`config.mk`:
```
export PLATFORM = asap7
export DESIGN_NAME = led_pattern_seq
export DESIGN_NICKNAME = d
export VERILOG_FILES = /design/src/rtl/led_pattern_seq.sv
export SDC_FILE = /design/constraint.sdc
export NUM_CORES = 1
export LEC_CHECK = 0
export ABC_AREA = 1
export ABC_CLOCK_PERIOD_IN_PS = 400
export BUFFER_PORTS_ARGS = -buffer_cell BUFx2_ASAP7_75t_R
export CAP_MARGIN = 20
export CELL_PAD_IN_SITES_DETAIL_PLACEMENT = 1
export CELL_PAD_IN_SITES_GLOBAL_PLACEMENT = 1
export CORE_MARGIN = 1
export CORE_UTILIZATION = 40
export CORNER = TC
export CTS_CLUSTER_SIZE = 28
export DETAILED_ROUTE_END_ITERATION = 6
export PLACE_DENSITY = 0.74
export SLEW_MARGIN = 10
export SYNTH_ARGS = -nofsm -noshare
export SYNTH_HDL_FRONTEND = slang
export SYNTH_SLANG_ARGS = --single-unit
```
`constraint.sdc`:
```
# times in ps, capacitances in fF
create_clock -name clk -period 400 [get_ports clk]
set_input_delay 60 -clock clk [delete_from_list [all_inputs] [get_ports clk]]
set_output_delay 60 -clock clk [all_outputs]
set_load 5 [all_outputs]
```
`src/rtl/led_pattern_seq.sv`:
```
// led_pattern_seq: per-LED programmable step-pattern player with PWM brightness.
// Consumes the 1-cycle timebase tick and a valid/ready config port. Each LED holds
// a PAT_LEN-bit on/off pattern, a ticks-per-step rate and a PWM duty value.
// Optional feature: define LED_PATTERN_ONESHOT_EN to add the cfg_oneshot input and
// the done output; a one-shot LED stops on its last step instead of looping.
module led_pattern_seq #(
  parameter int NUM_LED  = 2,
  parameter int PAT_LEN  = 8,
  parameter int PWM_BITS = 4,
  parameter int STEP_W   = 8
) (
  input  logic                clk,
  input  logic                reset_n,
  input  logic                tick_in,
  input  logic                cfg_valid,
  output logic                cfg_ready,
  input  logic [2:0]          cfg_led,
  input  logic [PAT_LEN-1:0]  cfg_pattern,
  input  logic [STEP_W-1:0]   cfg_step_ticks,
  input  logic [PWM_BITS-1:0] cfg_duty,
`ifdef LED_PATTERN_ONESHOT_EN
  input  logic                cfg_oneshot,
  output logic [NUM_LED-1:0]  done,
`endif
  output logic                cfg_err,
  output logic [NUM_LED-1:0]  ledout
);

  // Step index width; PAT_LEN is a power of two so the index covers it exactly.
  localparam int SW = (PAT_LEN > 1) ? $clog2(PAT_LEN) : 1;
  localparam logic [SW-1:0]       STEP_LAST = SW'(PAT_LEN - 1);
  localparam logic [SW-1:0]       STEP_ONE  = SW'(1);
  localparam logic [STEP_W-1:0]   TICK_ONE  = STEP_W'(1);
  localparam logic [PWM_BITS-1:0] PWM_ONE   = PWM_BITS'(1);
  // One extra bit so that NUM_LED = 8 still compares correctly against a 3-bit index.
  localparam logic [3:0]          NUM_LED_W = 4'(NUM_LED);

  // Config FSM encoding.
  localparam logic [0:0] ST_IDLE  = 1'b0;
  localparam logic [0:0] ST_APPLY = 1'b1;

  // Brightness gate: full duty is always on, otherwise on while the counter is below duty.
  function automatic logic on_pwm(input logic [PWM_BITS-1:0] duty,
                                  input logic [PWM_BITS-1:0] cnt);
    logic res;
    if (&duty) begin
      res = 1'b1;
    end else begin
      res = (cnt < duty);
    end
    return res;
  endfunction

  // Config FSM and holding register.
  logic [0:0]          state_q, state_d;
  logic [2:0]          hold_led_q, hold_led_d;
  logic [PAT_LEN-1:0]  hold_pattern_q, hold_pattern_d;
  logic [STEP_W-1:0]   hold_step_ticks_q, hold_step_ticks_d;
  logic [PWM_BITS-1:0] hold_duty_q, hold_duty_d;
  logic                hold_oneshot_q, hold_oneshot_d;
  logic                cfg_err_q, cfg_err_d;
  logic                apply_ok_s;

  // Per-LED state.
  logic [PAT_LEN-1:0]  pattern_q    [NUM_LED];
  logic [PAT_LEN-1:0]  pattern_d    [NUM_LED];
  logic [STEP_W-1:0]   step_ticks_q [NUM_LED];
  logic [STEP_W-1:0]   step_ticks_d [NUM_LED];
  logic [PWM_BITS-1:0] duty_q       [NUM_LED];
  logic [PWM_BITS-1:0] duty_d       [NUM_LED];
  logic [SW-1:0]       step_q       [NUM_LED];
  logic [SW-1:0]       step_d       [NUM_LED];
  logic [STEP_W-1:0]   tick_cnt_q   [NUM_LED];
  logic [STEP_W-1:0]   tick_cnt_d   [NUM_LED];
  logic [NUM_LED-1:0]  oneshot_q, oneshot_d;
  logic [NUM_LED-1:0]  done_q, done_d;

  logic [PWM_BITS-1:0] pwm_cnt_q, pwm_cnt_d;
  logic [NUM_LED-1:0]  ledout_q, ledout_d;

`ifdef LED_PATTERN_ONESHOT_EN
  logic cfg_oneshot_s;
  assign cfg_oneshot_s = cfg_oneshot;
  assign done          = done_q;
`else
  logic cfg_oneshot_s;
  assign cfg_oneshot_s = 1'b0;
`endif

  // cfg_ready is a direct decode of the state flop, so it is glitch-free.
  assign cfg_ready = (state_q == ST_IDLE);
  assign cfg_err   = cfg_err_q;
  assign ledout    = ledout_q;

  // Config FSM: capture a request in IDLE, commit it to the target LED in APPLY.
  always_comb begin
    state_d           = state_q;
    hold_led_d        = hold_led_q;
    hold_pattern_d    = hold_pattern_q;
    hold_step_ticks_d = hold_step_ticks_q;
    hold_duty_d       = hold_duty_q;
    hold_oneshot_d    = hold_oneshot_q;
    cfg_err_d         = cfg_err_q;
    apply_ok_s        = 1'b0;
    case (state_q)
      ST_IDLE: begin
        if (cfg_valid) begin
          hold_led_d        = cfg_led;
          hold_pattern_d    = cfg_pattern;
          hold_step_ticks_d = cfg_step_ticks;
          hold_duty_d       = cfg_duty;
          hold_oneshot_d    = cfg_oneshot_s;
          state_d           = ST_APPLY;
        end else begin
          state_d = ST_IDLE;
        end
      end
      ST_APPLY: begin
        // Out-of-range target: leave every LED alone and flag the error.
        if ({1'b0, hold_led_q} >= NUM_LED_W) begin
          cfg_err_d = 1'b1;
        end else begin
          apply_ok_s = 1'b1;
        end
        state_d = ST_IDLE;
      end
      default: begin
        state_d = ST_IDLE;
      end
    endcase
  end

  // Per-LED stepping; a config commit to an LED overrides that LED's tick.
  always_comb begin
    for (int i = 0; i < NUM_LED; i++) begin
      pattern_d[i]    = pattern_q[i];
      step_ticks_d[i] = step_ticks_q[i];
      duty_d[i]       = duty_q[i];
      step_d[i]       = step_q[i];
      tick_cnt_d[i]   = tick_cnt_q[i];
      oneshot_d[i]    = oneshot_q[i];
      done_d[i]       = done_q[i];
      if (apply_ok_s && (hold_led_q == 3'(i))) begin
        pattern_d[i]    = hold_pattern_q;
        step_ticks_d[i] = hold_step_ticks_q;
        duty_d[i]       = hold_duty_q;
        step_d[i]       = {SW{1'b0}};
        tick_cnt_d[i]   = {STEP_W{1'b0}};
        oneshot_d[i]    = hold_oneshot_q;
        done_d[i]       = 1'b0;
      end else if (tick_in && (step_ticks_q[i] != {STEP_W{1'b0}})) begin
        if (oneshot_q[i] && (step_q[i] == STEP_LAST)) begin
          // One-shot LED parked on its final step.
          step_d[i]     = step_q[i];
          tick_cnt_d[i] = tick_cnt_q[i];
        end else if (tick_cnt_q[i] == (step_ticks_q[i] - TICK_ONE)) begin
          tick_cnt_d[i] = {STEP_W{1'b0}};
          if (step_q[i] == STEP_LAST) begin
            step_d[i] = {SW{1'b0}};
          end else begin
            step_d[i] = step_q[i] + STEP_ONE;
          end
          // done rises on the same edge the one-shot LED lands on its last step.
          if (oneshot_q[i] && (step_q[i] == (STEP_LAST - STEP_ONE))) begin
            done_d[i] = 1'b1;
          end else begin
            done_d[i] = done_q[i];
          end
        end else begin
          tick_cnt_d[i] = tick_cnt_q[i] + TICK_ONE;
        end
      end else begin
        step_d[i]     = step_q[i];
        tick_cnt_d[i] = tick_cnt_q[i];
      end
    end
  end

  // Free-running PWM counter and the LED drive computed from current state.
  always_comb begin
    pwm_cnt_d = pwm_cnt_q + PWM_ONE;
    for (int i = 0; i < NUM_LED; i++) begin
      ledout_d[i] = pattern_q[i][step_q[i]] & on_pwm(duty_q[i], pwm_cnt_q);
    end
  end

  // State registers with synchronous active-low reset; reset drops any pending config.
  always_ff @(posedge clk) begin
    if (!reset_n) begin
      state_q           <= ST_IDLE;
      hold_led_q        <= 3'd0;
      hold_pattern_q    <= {PAT_LEN{1'b0}};
      hold_step_ticks_q <= {STEP_W{1'b0}};
      hold_duty_q       <= {PWM_BITS{1'b0}};
      hold_oneshot_q    <= 1'b0;
      cfg_err_q         <= 1'b0;
      pwm_cnt_q         <= {PWM_BITS{1'b0}};
      ledout_q          <= {NUM_LED{1'b0}};
      oneshot_q         <= {NUM_LED{1'b0}};
      done_q            <= {NUM_LED{1'b0}};
      for (int i = 0; i < NUM_LED; i++) begin
        pattern_q[i]    <= {PAT_LEN{1'b0}};
        step_ticks_q[i] <= {STEP_W{1'b0}};
        duty_q[i]       <= {PWM_BITS{1'b0}};
        step_q[i]       <= {SW{1'b0}};
        tick_cnt_q[i]   <= {STEP_W{1'b0}};
      end
    end else begin
      state_q           <= state_d;
      hold_led_q        <= hold_led_d;
      hold_pattern_q    <= hold_pattern_d;
      hold_step_ticks_q <= hold_step_ticks_d;
      hold_duty_q       <= hold_duty_d;
      hold_oneshot_q    <= hold_oneshot_d;
      cfg_err_q         <= cfg_err_d;
      pwm_cnt_q         <= pwm_cnt_d;
      ledout_q          <= ledout_d;
      oneshot_q         <= oneshot_d;
      done_q            <= done_d;
      for (int i = 0; i < NUM_LED; i++) begin
        pattern_q[i]    <= pattern_d[i];
        step_ticks_q[i] <= step_ticks_d[i];
        duty_q[i]       <= duty_d[i];
        step_q[i]       <= step_d[i];
        tick_cnt_q[i]   <= tick_cnt_d[i];
      end
    end
  end

endmodule

```
# ---- Yosys cells after proc, flatten, opt, wreduce, memory -nomap -nowiden
# Memories as Yosys holds them, arrays and structs flattened.
# Index checks and enable logic that the tools add are counted.
dict set report totals {
  regBits 31
  mem_bits_rw 62
  inputBits 27
  output_inout_bits 4
  wordCells 96
  mem_count 5
}
# memory depth word_bits read_ports rd_clocked_by_memory_dff write_ports line
set memory_table {}
lappend memory_table {pattern_q 2 8 2 0 2 65} ;# logic [PAT_LEN-1:0] pattern_q [NUM_LED];
lappend memory_table {step_ticks_q 2 8 2 0 2 67} ;# logic [STEP_W-1:0] step_ticks_q [NUM_LED];
lappend memory_table {tick_cnt_q 2 8 2 0 2 73} ;# logic [STEP_W-1:0] tick_cnt_q [NUM_LED];
lappend memory_table {duty_q 2 4 2 0 2 69} ;# logic [PWM_BITS-1:0] duty_q [NUM_LED];
lappend memory_table {step_q 2 3 2 0 2 71} ;# logic [SW-1:0] step_q [NUM_LED];
dict set report classes {
  add_sub_neg 7
  magnitude_cmp 5
  eq_ne 5
  muxes 42
  bitwise_logic 13
  reduce_logical 11
}
# op count
set op_table {}
lappend op_table {{$mux 8} 16}
lappend op_table {{$mux 3} 10}
lappend op_table {{$add 8x1->8 const B} 2}
lappend op_table {{$eq 8x8->1} 2}
lappend op_table {{$mux 4} 4}
lappend op_table {{$reduce_bool 8->1} 2}
lappend op_table {{$sub 8x1->8 const B} 2}
lappend op_table {{$or 1x1->1} 10}
lappend op_table {{$mux 1} 9}
lappend op_table {{$lt 3x4->1 const B} 2}
lappend op_table {{$lt 4x4->1} 2}
lappend op_table {{$reduce_and 4->1} 2}
lappend op_table {{$add 3x1->3 const B} 2}
lappend op_table {{$bmux 1 s3} 2}
lappend op_table {{$eq 3x3->1 const B} 2}
lappend op_table {{$add 4x1->4 const B} 1}
lappend op_table {{$logic_and 1x1->1} 4}
lappend op_table {{$reduce_and 2->1} 2}
lappend op_table {{$eq 3x1->1 const B} 1}
lappend op_table {{$ge 3x2->1 const B} 1}
lappend op_table {{$logic_not 3->1} 1}
lappend op_table {{$and 1x1->1} 2}
lappend op_table {{$pmux 1 s2} 1}
lappend op_table {{$not 1->1} 1}

# ---- Depth between registers and ports, before layout
# Gate-level depths: netlist (run 1).
# An unclocked memory read counts as a cell.
dict set report logic_depth {
  depth_word 7
  ltp_mapped 12
  mapped_depth_nobuf 12
}

# ---- Least setup slack after synthesis (run 1)
# Ideal clock, no wire load.
dict set report synth_timing {
  path_type {flip-flop to flip-flop}
  from {memory step_ticks_q[0][0]}
  to {memory tick_cnt_q[0][0]}
  setup_ps 20.2
  arrival_time_ps 309.7
  required_time_ps 379.8
  setup_slack_ps 70.1
  stages_incl_launch_ff 12
  n_path_buf 1
  synth_period_minus_slack_ps 329.9
  path_cell_list {DFFHQNx1 > NAND2x2 > NOR2x2 > NAND2x2 > NOR2x1 > XOR2x2 > NOR2x1 > INVx1 > NOR3x2 > AO21x1 > BUFx10 > NOR2x2}
}
# item line
set synth_rtl {}
lappend synth_rtl {{from (decl)} 67}
lappend synth_rtl {{to (decl)} 73}

==> results by group, run 1 <==
Setup path
  – Flop2flop setup slack: 43 ps
  – Crit end category: register
  – Worst-path fanout max: 8
  – WP data required: 465 ps
  – Worst path max stage delay: 76 ps
  – Critical-path cell with the highest stage delay: DFFHQNx1
  – WP data arrival: 422 ps
  – Startpoint Class: register
  – CP cell instances: NAND2x2 -> NOR2x2 -> NAND2x2 -> NOR2x2 -> NAND2x2 -> OA21x2 -> INVx5 -> NOR3x2 -> AO21x1 -> BUFx3 -> NOR2x2
  – Crit Path Category: reg -> reg

Synth
  – Top cell type by total area after synthesis: DFFHQNx1
  – Most frequent cell after synthesis: DFFHQNx1
  – Yosys warnings: 1
  – Post-synthesis sequential area ratio: 37.2%
  – Top-area cell type share of the netlist area: 37.2%
  – Synthesized area: 72.8 sq um
  – Ranking of synthesized cells by area: DFFHQNx1 37%, NAND2x1 8.5%, OA211x2 7.0%, XOR2x2 5.9%, AOI21x1 5.6%
  – Dominant synthesized flop cell: DFFHQNx1
  – Net count after synthesis: 587
  – Async SR Flop Fraction: 0%
  – Post-synthesis cell type count: 29
  – Synth top cells by count: 93 x DFFHQNx1, 80 x INVx1, 71 x NAND2x1, 44 x OA211x2, 36 x AO21x1
  – Yosys reg bits: 93
  – Cells after synthesis: 560
  – Syn Area/Cell: 0.130 sq um

STA
  – Slew Limit Headroom: 53.0%
  – Final Hold Fails: 0
  – Hold WS: 20.1 ps
  – RSZ-0062 raised after global routing: no
  – Final Critical Period: 357 ps
  – TNS Setup: 0 ps
  – Clock Skews: 5.17 ps
  – Final setup margin: 43.0 ps
  – Final setup vio count: 0
  – Worst-Margin Slew: 150 ps
  – Max Freq: 2800 MHz
  – Final Max Slew Viols: 0
  – Period utilization: 89.2%

Routing
  – Via count: 4405
  – DRC Markers: 0
  – DRT iter0 DRCs: 124
  – Drt via density: 6.43
  – Drt pass-1 iters: 4
  – Routed Wire Length: 1.23 mm
  – WL/cell: 1.79 microns
  – Remaining antenna violation count: 0

Clock tree
  – CTS tree: done
  – Sinks on Clock Net: 93
  – Num CTS Buffers: 9
  – Cts repair resizes: 0
  – CTS Hold Bufs: 0
  – Root Buffer: BUFx4
  – H-Tree Depth: 3
  – Setup bufs post-CTS: 0
  – Worst-path clk slew: 30 ps
  – Clk Latency, worst-skew pair: 68 ps
  – Clock buffer depth: 2

Die
  – Core Box Area: 178 sq um
  – Row count: 49
  – Initial core utilization: 40.9%
  – Die area: 240 sq um
  – Die height: 15.5 microns
  – Die Wd: 15.5 microns
  – Io pins: 31

Place
  – Place WS: 44.5 ps
  – Placed standard-cell area: 76.4 sq um
  – GPL Wtd Cong: 0.540
  – DP Wirelength: 947 microns
  – PortBufs: 30

Global routing
  – Grt ovf: 0
  – Gr usage total: 6.58%
  – Largest net degree at the start of global routing: 58
  – Vias in the first global route: 4473
  – First-pass GRT wire length: 2.07 mm

Final layout
  – Number of diodes: 0
  – Final Cell Area: 78.7 sq um
  – Share of cells above drive strength 1: 32.5%
  – Fill cells: 1132
  – Area Overhead vs Synth: 8.13%
  – # nets final: 609

Pwr
  – Power Internal: 426 uW
  – PwrDens: 7650 nW/um^2
  – Psw: 176 uW
  – Part of the power in registers: 50.6%
  – Static leakage: 68.2 nW
  – Gate power share: 18.3%
  – Switching part of the total power: 29.2%
  – Worst VDD drop: 2530 uV
  – Clock power share: 31.1%

Run status
  – Status: finished, final reports clean

Hold path
  – Hold WC Path Type: in -> reg

Job
  – MaxCap Viol Count: 0
## kinds of logic (layout without fill, tap and decap cells)
group | after synthesis | after routing | synth area share [%]
flops | 93 | 93 | 37.2
buf+inv | 109 | 136 | 8.05
simple gates | 168 | 168 | 24.1
fa+ha+maj | 3 | 3 | 0.541
xor+xnor | 31 | 31 | 6.85
compound gates | 156 | 156 | 23.2
## power groups by stage
stage	logic (mW)	clock network [mW]	registers [mW]
after global routing	0.116	0.199	0.306
after global placement	0.108	0	0.317
after floorplan	0.0989	0	0.315
after detailed placement	0.110	0	0.317
after CTS	0.111	0.191	0.305
final	0.110	0.187	0.305
## final cells by class
class                   instances  area [sq um]  share of cell area, %
flip-flops and latches         93          27.1                   34.4
inverters                      83          3.72                   4.72
well taps                      98          2.86                   3.63
multi-input cells             358          39.8                   50.6
clock inverters                 4         0.612                  0.778
clock buffers                  12          1.68                   2.13
repair buffers                 37          2.92                   3.70
## metrics by stage
step	std cells	total power, mW	util, %
2_1_floorplan	560	0.414	-
3_3_place_gp	669	0.425	43.0
3_5_place_dp	669	0.427	43.0
4_1_cts	685	0.607	44.3
5_1_grt	685	0.620	44.3
6_report	685	0.602	44.3
## worst max-delay path, delay by kind of cell (launching register included)
family,cells,cell delay (ps)
simple gates,7,152
flops,1,76
compound gates,2,66
buf+inv,2,54
## state kept, by name, summed over array words and instances, names as in the netlist
| signal | count |
|---|---|
| cfg_err | 1 |
| duty_q | 8 |
| hold_duty_q | 4 |
| hold_led_q | 3 |
| hold_pattern_q | 8 |
| hold_step_ticks_q | 8 |
| ledout | 2 |
| pattern_q | 16 |
| pwm_cnt_q | 4 |
| state_q | 1 |
| step_q | 6 |
| step_ticks_q | 16 |
| tick_cnt_q | 16 |
## final timing paths
check                           from          endpoint  cells after the start
setup / recovery  step_ticks_q[0][0]  tick_cnt_q[0][2]                     11
hold / removal            cfg_led[1]     hold_led_q[1]                      2
setup reg to reg  step_ticks_q[0][0]  tick_cnt_q[0][2]                     11
hold reg to reg     pattern_q[0][15]  pattern_q[0][15]                      1
## layer usage
metal	track usage [%]	part of all wire [%]	vias to the layer above	routed length (microns)
M1	-	-	1857	-
M4	2.39	4.2	18	52
M7	0	0	-	0
M2	13.5	40	2433	487
M6	0	0	0	0
M3	14.6	55	97	672
M5	1.27	1.3	0	16
## cells in the final DEF (no fill, tap or decap), drive strengths merged, types with 7 or more instances in the layout
cell type	instances
AND2	10
AND3	11
AO21	36
AOI21	35
BUF	49
DFFHQN	93
INV	86
NAND2	79
NAND3	13
NOR2	42
OA21	24
OA211	44
OAI21	16
OR3	7
XOR2	28
(Power assumes the default switching activity.)
==> run 2, diff against run 1 <==
--- a/config.mk
+++ b/config.mk
@@ -6,7 +6,7 @@
 export NUM_CORES = 1
 export LEC_CHECK = 0
 export ABC_AREA = 1
-export ABC_CLOCK_PERIOD_IN_PS = 400
+export ABC_CLOCK_PERIOD_IN_PS = 290
 export BUFFER_PORTS_ARGS = -buffer_cell BUFx2_ASAP7_75t_R
 export CAP_MARGIN = 20
 export CELL_PAD_IN_SITES_DETAIL_PLACEMENT = 1
@@ -14,9 +14,10 @@
 export CORE_MARGIN = 1
 export CORE_UTILIZATION = 40
 export CORNER = TC
+export CTS_BUF_LIST = BUFx4_ASAP7_75t_R BUFx8_ASAP7_75t_R BUFx16f_ASAP7_75t_R
 export CTS_CLUSTER_SIZE = 28
 export DETAILED_ROUTE_END_ITERATION = 6
-export PLACE_DENSITY = 0.74
+export PLACE_DENSITY = 0.77
 export SLEW_MARGIN = 10
 export SYNTH_ARGS = -nofsm -noshare
 export SYNTH_HDL_FRONTEND = slang
==> constraint.sdc (replaced) <==
# times in ps, capacitances in fF
create_clock -name clk -period 290 [get_ports clk]
set_input_delay 43.5 -clock clk [delete_from_list [all_inputs] [get_ports clk]]
set_output_delay 43.5 -clock clk [all_outputs]
set_load 5 [all_outputs]
==> run 2 against run 1 <==
  * The run now ends with setup timing unresolved
  * Utilization up 2.3 points
  * Worst setup slack got worse by 61 ps
  * Die area unchanged
  * Worst hold slack lost 13 ps
  * Register-to-register slack got worse by 61 ps
  * Global-route usage rose by 0.15 points
  * Critical path depth unchanged
  * Critical path type unchanged
  * Largest cell class unchanged
==> results by group, run 2 (synthesis results as in run 1) <==
Place
  – DP Wirelength: 1.00 mm (+6.0%)
  – PortBufs: 30 (unchanged)
  – GPL Wtd Cong: 0.550 (+1.9%)

STA
  – Max Freq: 3250 MHz (+16%)
  – Final Critical Period: 308 ps (-49.0 ps)
  – Slew Limit Headroom: 72.1% (+19 points)
  – Clock Skews: 3.97 ps (-1.20 ps)
  – Final setup margin: -18.0 ps (-61.0 ps)
  – Final setup vio count: 22 (+22)
  – Final Hold Fails: 0 (unchanged)
  – RSZ-0062 raised after global routing: yes
  – Final Max Slew Viols: 0 (unchanged)
  – Hold WS: 7.17 ps (-12.9 ps)
  – Period utilization: 106% (+17 points)
  – Worst-Margin Slew: 89.2 ps (-61.2 ps)

Run status
  – Status: finished, violations left
  – Failing checks: setup timing

Final layout
  – Top Registers: pattern_q: 16 flops, step_ticks_q: 16 flops, tick_cnt_q: 16 flops
  – Number of diodes: 0 (unchanged)
  – # nets final: 655 (+7.6%)
  – Area Overhead vs Synth: 13.8%
  – Commonest non-fill, non-tap cell in the layout: DFFHQNx1
  – Most frequent cells in the layout: 93 x DFFHQNx1, 74 x INVx1, 71 x NAND2x1, 45 x BUFx3, 44 x OA211x2
  – Share of cells above drive strength 1: 39.0% (+6.5 points)
  – Util after Layout: 46.6% (+2.3 points)

Job
  – MaxCap Viol Count: 0 (unchanged)

Pwr
  – Static leakage: 76.7 nW (+13%)
  – Worst VDD drop: 2890 uV (+14%)
  – PwrDens: 9730 nW/um^2 (+27%)

Routing
  – DRC Markers: 0 (unchanged)
  – Routed Wire Length: 1.28 mm (+4.3%)
  – WL/cell: 1.75 microns (-2.3%)
  – Drt via density: 6.24 (-3.0%)
  – Remaining antenna violation count: 0 (unchanged)
  – Via count: 4560 (+3.5%)
  – DRT iter0 DRCs: 98 (-21%)
  – Drt pass-1 iters: 4 (unchanged)

Die
  – Row count: 49 (unchanged)
  – Io pins: 31 (unchanged)
  – Die area: 240 sq um (unchanged)
  – Die height: 15.5 microns (unchanged)
  – Die Wd: 15.5 microns (unchanged)
  – Initial core utilization: 40.9% (unchanged)
  – Core Box Area: 178 sq um (unchanged)

Global routing
  – Vias in the first global route: 4819 (+7.7%)
  – Grt ovf: 0 (unchanged)
  – First-pass GRT wire length: 2.15 mm (+3.6%)
  – Largest net degree at the start of global routing: 48 (-17%)
  – Gr usage total: 6.73% (+0.15 points)

Clock tree
  – Clock buffer depth: 2 (unchanged)
  – H-Tree Depth: 3 (unchanged)
  – Worst-path clk slew: 26 ps (-4 ps)
  – Num CTS Buffers: 9 (unchanged)
  – Root Buffer: BUFx4
  – Clk Latency, worst-skew pair: 66 ps (-2 ps)
  – CTS tree: done
  – Sinks on Clock Net: 93 (unchanged)

Setup path
  – Flop2flop setup slack: -18 ps (-61 ps)
  – WP data required: 347 ps (-118 ps)
  – WP data arrival: 365 ps (-57 ps)
  – Crit Path Category: reg -> reg
  – Crit end category: register
  – Startpoint Class: register
  – Worst-path fanout max: 8 (unchanged)

Hold path
  – Hold WC Path Type: in -> reg
==> run 2: changes by cell type in the layout (fill, tap and decap cells not counted), moves of 2 or more <==
cell / change
NOR2x2: +2
INVx1: -6
BUFx4: +5
INVx2: +6
NOR2x1: -2
BUFx6f: +6
BUFx3: +40
NAND3x1: -2
NAND3x2: +2
==> run 2: cell type report <==
class	instances	area, sq um
Inverter	83	3.83
Clock buffer	14	1.43
Timing Repair Buffer	83	7.29
Clock inverter	2	0.117
Fill cell	1178	95.0
Tap cell	98	2.86
Sequential cell	93	27.1
Multi-Input combinational cell	358	40.2
==> run 2: metal layers <==
metal / part of all wire, % / wire (microns) / up-vias / global-route usage, %
M3: 55 / 706 / 90 / 15.2
M6: 0 / 0 / 0 / 0
M5: 1.5 / 19 / 0 / 1.40
M7: 0 / 0 / - / 0
M1: - / - / 1947 / -
M2: 39 / 506 / 2504 / 13.6
M4: 3.9 / 50 / 19 / 2.13
==> run 2: final timing paths <==
kind,startpoint,endpoint,cells after the start
worst max-delay path,step_ticks_q[0][1],tick_cnt_q[0][0],11
worst min-delay path,cfg_led[1],hold_led_q[1],2
worst max register to register,step_ticks_q[0][1],tick_cnt_q[0][0],11
worst min register to register,pattern_q[0][10],pattern_q[0][10],1
==> run 2: worst max-delay path: stages, from the launching register on <==
cell and delay, ps:
DFFHQNx1 65, NAND2x2 24, NOR2x2 17, NAND2x2 24, NOR2x1 21, XOR2x2 39, NOR2x2 13, INVx2 12
NOR3x2 14, AO21x1 26, BUFx6f 27, NOR2x2 13
==> run 2: power by group <==
group	leakage, nW	total (mW)	switching [mW]	internal (mW)
Clock	1.77	0.208	0.120	0.0880
Combinational	54.3	0.180	0.0948	0.0852
Sequential	20.7	0.418	0.0167	0.401
Total	76.7	0.806	0.231	0.575
==> run 2: through the flow <==
| step | TNS (ps) | setup WS [ps] | instance area, sq um | cells | total power [mW] |
|---|---|---|---|---|---|
| after floorplan | -371 | -29.7 | 72.9 | 560 | 0.573 |
| after global placement | -152 | -14.6 | 79.9 | 706 | 0.604 |
| after detailed placement | -299 | -21.4 | 79.9 | 706 | 0.607 |
| after CTS | -265 | -17.8 | 82.4 | 729 | 0.811 |
| after global routing | -461 | -29.2 | 82.9 | 731 | 0.832 |
| final | -244 | -18.0 | 82.9 | 731 | 0.806 |
==> run 2: what timing repair did <==
item                                    in CTS  in global routing
setup buffers                                7                  2
resized for setup                            6                  6
hold buffers                                 0                  0
pin swaps                                   21                 13
endpoints found under the setup margin      22                 22
